## config.mk

```make
export PLATFORM = ihp-sg13g2
export DESIGN_NAME = ram_port_arbiter
export DESIGN_NICKNAME = d
export VERILOG_FILES = /design/src/rtl/ram_port_arbiter.sv
export SDC_FILE = /design/constraint.sdc
export NUM_CORES = 1
export LEC_CHECK = 0
export BUFFER_PORTS_ARGS = -buffer_cell sg13g2_buf_2
export CORE_ASPECT_RATIO = 1.5
export CORE_UTILIZATION = 42
export CTS_CLUSTER_DIAMETER = 100
export CTS_CLUSTER_SIZE = 8
export DETAILED_ROUTE_END_ITERATION = 7
export GPL_TIMING_DRIVEN = 0
export PLACE_DENSITY = 0.9
export SETUP_SLACK_MARGIN = 0.05
export SLEW_MARGIN = 20
export SYNTH_ARGS = -nofsm -noshare
export SYNTH_HDL_FRONTEND = slang
export SYNTH_SLANG_ARGS = --single-unit
```

## constraint.sdc

```tcl
create_clock -name i_clock -period 3.3 [get_ports i_clock]
set_input_delay 0.33 -clock i_clock [delete_from_list [all_inputs] [get_ports i_clock]]
set_output_delay 0.33 -clock i_clock [all_outputs]
set_load 0.01 [all_outputs]
```

## src/rtl/ram_port_arbiter.sv

```systemverilog
// ram_port_arbiter
// ----------------
// Shares the spare port of a dual-port RAM between NUM_REQ requesters, for
// example a NoC DMA, a debug loader and a packet-buffer reader. Arbitration
// is round-robin. A requester can hold the port for a locked burst of at
// most MAX_BURST beats. Word addresses at or above SIZE are never written.
// Such accesses return an error pulse instead of read data.
//
// Ports
//   i_clock       system clock
//   i_reset       synchronous reset, active low
//   i_enable      global enable; low = no grants, all state frozen
//   i_req         per-requester request (level)
//   i_req_lock    per-requester burst lock, sampled with i_req
//   i_req_addr    packed word addresses, requester i in slice i
//   i_req_wb      packed byte strobes, all-zero = read
//   i_req_wdata   packed write data
//   o_gnt         one-hot grant, combinational, same cycle as RAM drive
//   o_rvalid      one-hot read-data valid, one cycle after a granted read
//   o_rerr        one-hot out-of-range pulse, same timing as o_rvalid
//   o_rdata       shared read data, qualified by o_rvalid
//   o_mem_addr    RAM word address
//   o_mem_wb      RAM byte write strobes
//   o_mem_wdata   RAM write data
//   i_mem_rdata   RAM read data (one cycle latency)

module ram_port_arbiter #(
  parameter int NUM_REQ   = 2,
  parameter int ADDR_W    = 16,
  parameter int DATA_W    = 32,
  parameter int SIZE      = 16384,
  parameter int MAX_BURST = 8
) (
  input  logic                          i_clock,
  input  logic                          i_reset,
  input  logic                          i_enable,
  input  logic [NUM_REQ-1:0]            i_req,
  input  logic [NUM_REQ-1:0]            i_req_lock,
  input  logic [NUM_REQ*ADDR_W-1:0]     i_req_addr,
  input  logic [NUM_REQ*(DATA_W/8)-1:0] i_req_wb,
  input  logic [NUM_REQ*DATA_W-1:0]     i_req_wdata,
  output logic [NUM_REQ-1:0]            o_gnt,
  output logic [NUM_REQ-1:0]            o_rvalid,
  output logic [NUM_REQ-1:0]            o_rerr,
  output logic [DATA_W-1:0]             o_rdata,
  output logic [ADDR_W-1:0]             o_mem_addr,
  output logic [DATA_W/8-1:0]           o_mem_wb,
  output logic [DATA_W-1:0]             o_mem_wdata,
  input  logic [DATA_W-1:0]             i_mem_rdata
);

  localparam int WB_W  = DATA_W / 8;
  localparam int IDX_W = (NUM_REQ > 1) ? $clog2(NUM_REQ) : 1;
  localparam int CNT_W = $clog2(MAX_BURST + 1);

  // Unpacked views of the packed request buses
  logic [ADDR_W-1:0] w_addr  [NUM_REQ];
  logic [WB_W-1:0]   w_wb    [NUM_REQ];
  logic [DATA_W-1:0] w_wdata [NUM_REQ];

  genvar gi;
  generate
    for (gi = 0; gi < NUM_REQ; gi++) begin : g_unpack
      assign w_addr[gi]  = i_req_addr[gi*ADDR_W +: ADDR_W];
      assign w_wb[gi]    = i_req_wb[gi*WB_W +: WB_W];
      assign w_wdata[gi] = i_req_wdata[gi*DATA_W +: DATA_W];
    end
  endgenerate

  // State
  logic [IDX_W-1:0]  r_ptr;
  logic              r_own_vld;
  logic [IDX_W-1:0]  r_own;
  logic [CNT_W-1:0]  r_cnt;
  logic [ADDR_W-1:0] r_addr_hold;
  logic [NUM_REQ-1:0] r_rvalid;
  logic [NUM_REQ-1:0] r_rerr;

  // Arbitration results
  logic              w_found;
  logic [IDX_W-1:0]  w_g;
  logic [IDX_W-1:0]  w_cand;
  logic              w_grant;
  logic [ADDR_W-1:0] w_sel_addr;
  logic [WB_W-1:0]   w_sel_wb;
  logic [DATA_W-1:0] w_sel_wdata;
  logic              w_oor;
  logic              w_is_read;
  logic [IDX_W-1:0]  w_ptr_next;
  logic [CNT_W-1:0]  w_cnt_new;
  logic              w_own_drop;

  // Winner selection: a lock owner still requesting has priority. Otherwise
  // scan from the pointer upward with wrap, and take the first request.
  always_comb begin
    w_found = 1'b0;
    w_g     = '0;
    w_cand  = '0;
    if (r_own_vld && i_req[r_own]) begin
      w_found = 1'b1;
      w_g     = r_own;
    end else begin
      for (int k = 0; k < NUM_REQ; k++) begin
        w_cand = IDX_W'((int'(r_ptr) + k) % NUM_REQ);
        if (!w_found && i_req[w_cand]) begin
          w_found = 1'b1;
          w_g     = w_cand;
        end
      end
    end
  end

  // No grant while disabled or while reset is asserted
  assign w_grant = w_found && i_enable && i_reset;

  assign w_sel_addr  = w_addr[w_g];
  assign w_sel_wb    = w_wb[w_g];
  assign w_sel_wdata = w_wdata[w_g];
  assign w_oor       = (33'(w_sel_addr) >= 33'(SIZE));
  assign w_is_read   = (w_sel_wb == '0);

  always_comb begin
    o_gnt = '0;
    if (w_grant) begin
      o_gnt[w_g] = 1'b1;
    end
  end

  // Idle cycles keep presenting the last granted address to the RAM
  assign o_mem_addr  = w_grant ? w_sel_addr : r_addr_hold;
  assign o_mem_wdata = w_sel_wdata;
  // Out-of-range beats are demoted to reads, so the RAM is never written
  assign o_mem_wb    = (w_grant && !w_oor) ? w_sel_wb : '0;

  assign o_rvalid = r_rvalid;
  assign o_rerr   = r_rerr;
  // RAM read latency is one cycle, so data lines up with r_rvalid
  assign o_rdata  = i_mem_rdata;

  assign w_ptr_next = (w_g == IDX_W'(NUM_REQ - 1)) ? '0 : w_g + IDX_W'(1);

  // Continue the count only when this grant extends the current owner's
  // burst. A new locker always starts at one beat.
  assign w_cnt_new = (r_own_vld && (r_own == w_g)) ? r_cnt + CNT_W'(1) : CNT_W'(1);

  // The owner gives up the lock as soon as it drops either req or lock
  assign w_own_drop = r_own_vld && (!i_req[r_own] || !i_req_lock[r_own]);

  always_ff @(posedge i_clock) begin
    if (!i_reset) begin
      r_ptr       <= '0;
      r_own_vld   <= 1'b0;
      r_own       <= '0;
      r_cnt       <= '0;
      r_addr_hold <= '0;
      r_rvalid    <= '0;
      r_rerr      <= '0;
    end else begin
      r_rvalid <= '0;
      r_rerr   <= '0;
      if (w_grant) begin
        r_addr_hold <= w_sel_addr;
        r_ptr       <= w_ptr_next;
        if (w_oor) begin
          r_rerr[w_g] <= 1'b1;
        end else if (w_is_read) begin
          r_rvalid[w_g] <= 1'b1;
        end
        if (i_req_lock[w_g]) begin
          // When the burst limit is reached, the owner is released. The
          // next cycle is then arbitrated from the advanced pointer.
          if (w_cnt_new >= CNT_W'(MAX_BURST)) begin
            r_own_vld <= 1'b0;
            r_cnt     <= '0;
          end else begin
            r_own_vld <= 1'b1;
            r_own     <= w_g;
            r_cnt     <= w_cnt_new;
          end
        end else begin
          r_own_vld <= 1'b0;
          r_cnt     <= '0;
        end
      end else if (i_enable && w_own_drop) begin
        r_own_vld <= 1'b0;
        r_cnt     <= '0;
      end
    end
  end

endmodule

```

==> flow_summary.toml, run 1 <==
[hold_path]
hold_depth = 3
whs_endpoint = "o_rvalid[0]"
worstHoldStart = "i_req_wb[0]"
min_path_type = "input port to flop"

[worst_setup_path]
crit_type = "flop to primary output"
timing.rr.start = "r_own_vld"
crit_start = "r_own_vld"
critPathLaunchType = "flop"
reg2reg_depth = 7
endpoint_kind = "primary output"
arrival_ns = 1.98
cp_max_fo = 8
worst_ep_required_time_ns = 2.97
crit-reg2reg-capture = "r_addr_hold[10]"
rrSetupSlack_ns = 1.69

[floorplan]
placementRows = 29
tap_cells = 0
die-area_um2 = 16600
pin_count = 233
die_h_um = 149
die_w_um = 111
start_util = 0.440
coreArea_um2 = 8310

[synthesis]
ys_ff_latch = 26
synth_area_um2 = 3660
synthTopCellsByArea = "dfrbpq_1, mux2_1, buf_1"
synth_top_area_frac = 0.348
synthMuxAreaShare = 0.333
synth-compound-area-share = 0.0387
yosys.area_share.simple = 0.170
yosysUniqueCellTypes = 27
synth.yosys.warnings = 1
synth_xor_xnor_area_share = 0
syn_area_per_cell_um2 = 16.6
synth_flop_cell = "dfrbpq_1"
seq_area_frac_synth = 0.348
synthCells = 220
synth_area_leader_cell = "dfrbpq_1"
ys_top_cells_by_count = "mux2_1, buf_1, dfrbpq_1"
yosysMostFrequentCell = "mux2_1"
synth_comb_area_leader = "multiplexers"

[clock_tree]
cts.repair.resized = 0
clockBufferDepth = 2
cts_root_buf = "buf_4"
clkSinkCount = 26
htreeDepth = 2
clk_pin_slew_ns = 0.05
cts_tree = "done"
cts-hold-fix-buffers = 0
numCtsBuffers = 5
cts_setup_buffers = 0
insertion_delay_ns = 0.19

[cells_and_area]
final_cells = 462
final_util = 0.699
stdcell_area_um2 = 5810
layout-drive-gt1-share = 0.468
syn_to_final_growth_pct = 58.8
antenna_cells = 0
fill_cells = 379
fin_nets = 605

[detailed_routing]
drtIter0Drc = 176
drt-total-wl_um = 13000
viasPerCell = 4.95
wl_per_cell_um = 28.1
drc_errors = 0
vias = 2286
drtPass1Iterations = 4
ant_nets = 0

[pwr]
peakVddDrop_mv = 2.41
p_leak_nw = 208
swShare = 0.211
finalPower_uw = 810
power.share.sequential = 0.549
power_density_nw_per_um2 = 139
p_switching_uw = 171
clkPwrFrac = 0.155
combPwrFrac = 0.296
intPower_uw = 639

[status]
status = "completed"

[sta]
drv_fanout = 0
fin_crit_ns = 2.31
rsz0062_at_grt = "no"
drv_slew = 0
setup-tns-final_ns = 0
slew_headroom = 0.865
tightest_slew_ns = 0.338
final.period_utilization = 0.699
finalSetupViolations = 0
finalHoldViolCount = 0
clock_skew_ns = 0.00290
max_clock_freq_mhz = 433

[place]
portBuffers = 200
dpl.cell_count = 455
place_congestion = 0.711
dp_hpwl_um = 11800
placed_area_um2 = 5730

[global_routing]
grt_util_all_layers = 0.102
grt.overflow.total = 0
antenna_found_initial = 0
grt_pass1_vias = 2389
grt_pass1_wl_um = 17900
grt_max_degree = 9

[run]
maxCapViolations = 0
==> worst max-delay path, cell delays in order (launching register included) <==
cell and delay (ns):
dfrbpq_1 0.24, mux2_2 0.22, o21ai_1 0.22, buf_8 0.14
buf_1 0.23, buf_8 0.15, buf_8 0.07, buf_1 0.20
mux2_1 0.22, buf_2 0.09
==> final cells by class <==
class	instances	area [um2]	area share
tie	26	189	0.0325
sequential	26	1270	0.219
timing repair buffer	210	1890	0.325
clock buffer	5	72.6	0.0125
clock inverter	2	10.9	0.00187
multi-input combinational	149	1980	0.341
inverter	2	10.9	0.00187
buffer	42	386	0.0665
==> metrics by stage <==
stage,worst slack [ns],hold slack [ns]
CTS,0.960,0.324
floorplan,1.88,0.298
detailed placement,1.14,0.332
global route,0.859,0.317
global placement,1.58,0.317
finish,0.993,0.329
==> worst max path at each step <==
stage / endpoint / slack [ns]
6_report: o_mem_wdata[24] / 0.99
3_5_place_dp: o_mem_wdata[24] / 1.14
4_1_cts: o_mem_wdata[24] / 0.96
2_1_floorplan: o_mem_wb[0] / 1.88
5_1_grt: o_mem_wdata[24] / 0.86
3_3_place_gp: o_mem_wb[3] / 1.58
==> power by group through the flow <==
stage	combinational, mW	sequential (mW)	clock, mW
4_1_cts	0.240	0.444	0.130
3_3_place_gp	0.230	0.450	0
2_1_floorplan	0.122	0.449	0
6_report	0.240	0.444	0.125
5_1_grt	0.257	0.444	0.145
3_5_place_dp	0.240	0.450	0
==> layer usage <==
layer	global-route usage	vias to the layer above	wire length, um
Metal2	0.276	1006	7340
Metal1	-	1212	-
Metal5	0	-	0
Metal4	0	0	359
Metal3	0.149	68	5290
==> kinds of logic after synthesis <==
group,count (synthesis)
AO/OA/AOI/OAI,14
flip-flops,26
buffers and inverters,44
AND/OR/NAND/NOR,68
multiplexers,67
other,1
==> cell usage in the layout (no fill, tap or decap), types with 4 or more instances in the layout <==
| master | count |
|---|---|
| nand2_1 | 14 |
| a21oi_1 | 6 |
| nor2_1 | 8 |
| buf_8 | 4 |
| buf_1 | 45 |
| inv_1 | 4 |
| tiehi | 26 |
| mux2_1 | 66 |
| buf_2 | 201 |
| and2_1 | 20 |
| nor2b_1 | 4 |
| dfrbpq_1 | 26 |
| nand3_1 | 5 |
| o21ai_1 | 4 |
| buf_4 | 7 |
==> registers in the layout, indices dropped and copies added (netlist names) <==
name / flops
r_ptr: 1
r_addr_hold: 16
r_own_vld: 1
r_own: 1
o_rvalid: 2
r_cnt: 3
o_rerr: 2
No activity file was read; power rests on OpenSTA's default activity.
==> inputs of run 2 (changes only) <==
ABC_AREA = 1   (was unset)
CORE_UTILIZATION = 34   (was 42)
PLACE_DENSITY = 0.79   (was 0.9)
clock period = 2 ns   (was 3.3 ns; I/O delays follow)
==> flow_summary.toml, run 2 <==
[floorplan]
tap_cells = 0
placementRows = 32
die-area_um2 = 18600
coreArea_um2 = 9930
die_h_um = 159
die_w_um = 117
start_util = 0.348
pin_count = 233

[cells_and_area]
final_util = 0.567
reg.largest.list = "r_addr_hold x16, r_cnt x3"
antenna_cells = 0
largest-register = "r_addr_hold"
layout_commonest_cell = "buf_2"
fill_cells = 601
mostFrequentLayoutCells = "buf_2, nand2_1, buf_1"
layout-drive-gt1-share = 0.465
multi_input_area_um2 = 1760
fin_nets = 636
stdcell_area_um2 = 5630
seq_area_um2 = 1270
largest_reg_flops = 16
syn_to_final_growth_pct = 62.9

[hold_path]
min_path_type = "input port to flop"

[global_routing]
grt_pass1_vias = 2428
grt_pass1_wl_um = 18800
grt_util_all_layers = 0.0924
antenna_found_initial = 0
grt_max_degree = 9
grt.overflow.total = 0

[synthesis]
synthCells = 250
syn_area_per_cell_um2 = 13.8
synth_area_um2 = 3460
seq_area_frac_synth = 0.368
yosysMostFrequentCell = "nand2_1"
ys_ff_latch = 26
synth_top_area_frac = 0.368
yosysUniqueCellTypes = 25
ys_top_cells_by_count = "nand2_1, buf_1, mux2_1"
synth.yosys.warnings = 1
synth_area_leader_cell = "dfrbpq_1"
synth_flop_cell = "dfrbpq_1"
synthTopCellsByArea = "dfrbpq_1, mux2_1, nand2_1"

[sta]
setup-tns-final_ns = 0
clock_skew_ns = 0.00282
drv_fanout = 0
fin_hold_ws_ns = 0.200
tightest_slew_ns = 0.222
finalSetupViolations = 0
rsz0062_at_grt = "no"
slew_headroom = 0.911
drv_slew = 0
max_clock_freq_mhz = 555
final.period_utilization = 0.901
finalHoldViolCount = 0
fin_crit_ns = 1.80

[clock_tree]
cts_tree = "done"
insertion_delay_ns = 0.19
numCtsBuffers = 5
clk_pin_slew_ns = 0.05
clkSinkCount = 26
clockBufferDepth = 2
htreeDepth = 2
cts_root_buf = "buf_4"

[pwr]
peakVddDrop_mv = 2.23
p_leak_nw = 302
power_density_nw_per_um2 = 236
finalPower_mw = 1.33

[worst_setup_path]
crit_type = "input port to primary output"
arrival_ns = 1.60
worst_ep_required_time_ns = 1.80
endpoint_kind = "primary output"
cp_max_fo = 8
critPathLaunchType = "input port"

[detailed_routing]
viasPerCell = 4.94
drc_errors = 0
vias = 2434
drt-total-wl_um = 13200
drtIter0Drc = 104
drtPass1Iterations = 4
wl_per_cell_um = 26.7
ant_nets = 0

[place]
placed_area_um2 = 5530
portBuffers = 200
place_congestion = 0.601
dp_hpwl_um = 12000

[run]
maxCapViolations = 0

[status]
status = "completed"
run 2: cells by family after synthesis:
family                 Yosys count  synth area share
and+or+nand+nor                 94             0.221
DFF                             26             0.368
muxes                           32             0.168
buffers and inverters           55             0.122
other                            1           0.00210
AOI/OAI and AO/OA               42             0.118
run 2: what timing repair did:
item                                    in CTS  in global routing
setup buffers                                0                  1
cloned                                       0                  0
endpoints found under the setup margin      24                 31
resized for setup                            3                  3
pin swaps                                    0                  1
hold buffers                                 0                  0
run 2: worst max-delay path: stages:
cell and delay, ns:
buf_2 0.10, inv_4 0.03, buf_1 0.16, nor3_2 0.17
buf_2 0.17, nand2_1 0.10, inv_2 0.10, buf_4 0.13
buf_1 0.17, a22oi_1 0.12, nand2_1 0.05, buf_2 0.09
run 2: power breakdown:
| part | switching (mW) | internal, mW | total [mW] |
|---|---|---|---|
| logic | 0.180 | 0.209 | 0.389 |
| clock network | 0.107 | 0.0954 | 0.203 |
| registers | 0.00621 | 0.731 | 0.737 |
run 2: cell type report:
cell class | instances | share of cell area
Tie cell | 26 | 0.0335
Timing Repair Buffer | 211 | 0.338
Clock buffer | 5 | 0.0129
Sequential cell | 26 | 0.226
Inverter | 15 | 0.0180
Clock inverter | 2 | 0.00193
Buffer | 40 | 0.0570
Multi-Input combinational cell | 168 | 0.313
run 2: path summary, 6_finish.rpt:
kind / from / end / slack, ns / depth (start not counted)
min reg2reg: r_addr_hold[6] / r_addr_hold[6] / 0.31 / 2
min: i_req_wb[0] / o_rvalid[0] / 0.20 / 4
max: i_reset / o_mem_addr[13] / 0.20 / 12
max reg2reg: r_own / r_addr_hold[8] / 0.60 / 10
run 2: through the flow:
step	instances	setup WS, ns
floorplan	275	0.777
global route	493	0.0508
CTS	492	0.0583
global placement	475	0.430
finish	493	0.199
detailed placement	485	0.0632
run 2: per-layer routing:
metal | GRT usage | vias to the layer above | wire length, um
Metal5 | 0 | - | 7
Metal4 | 0 | 2 | 221
Metal3 | 0.141 | 53 | 5680
Metal2 | 0.240 | 1090 | 7250
Metal1 | - | 1289 | -
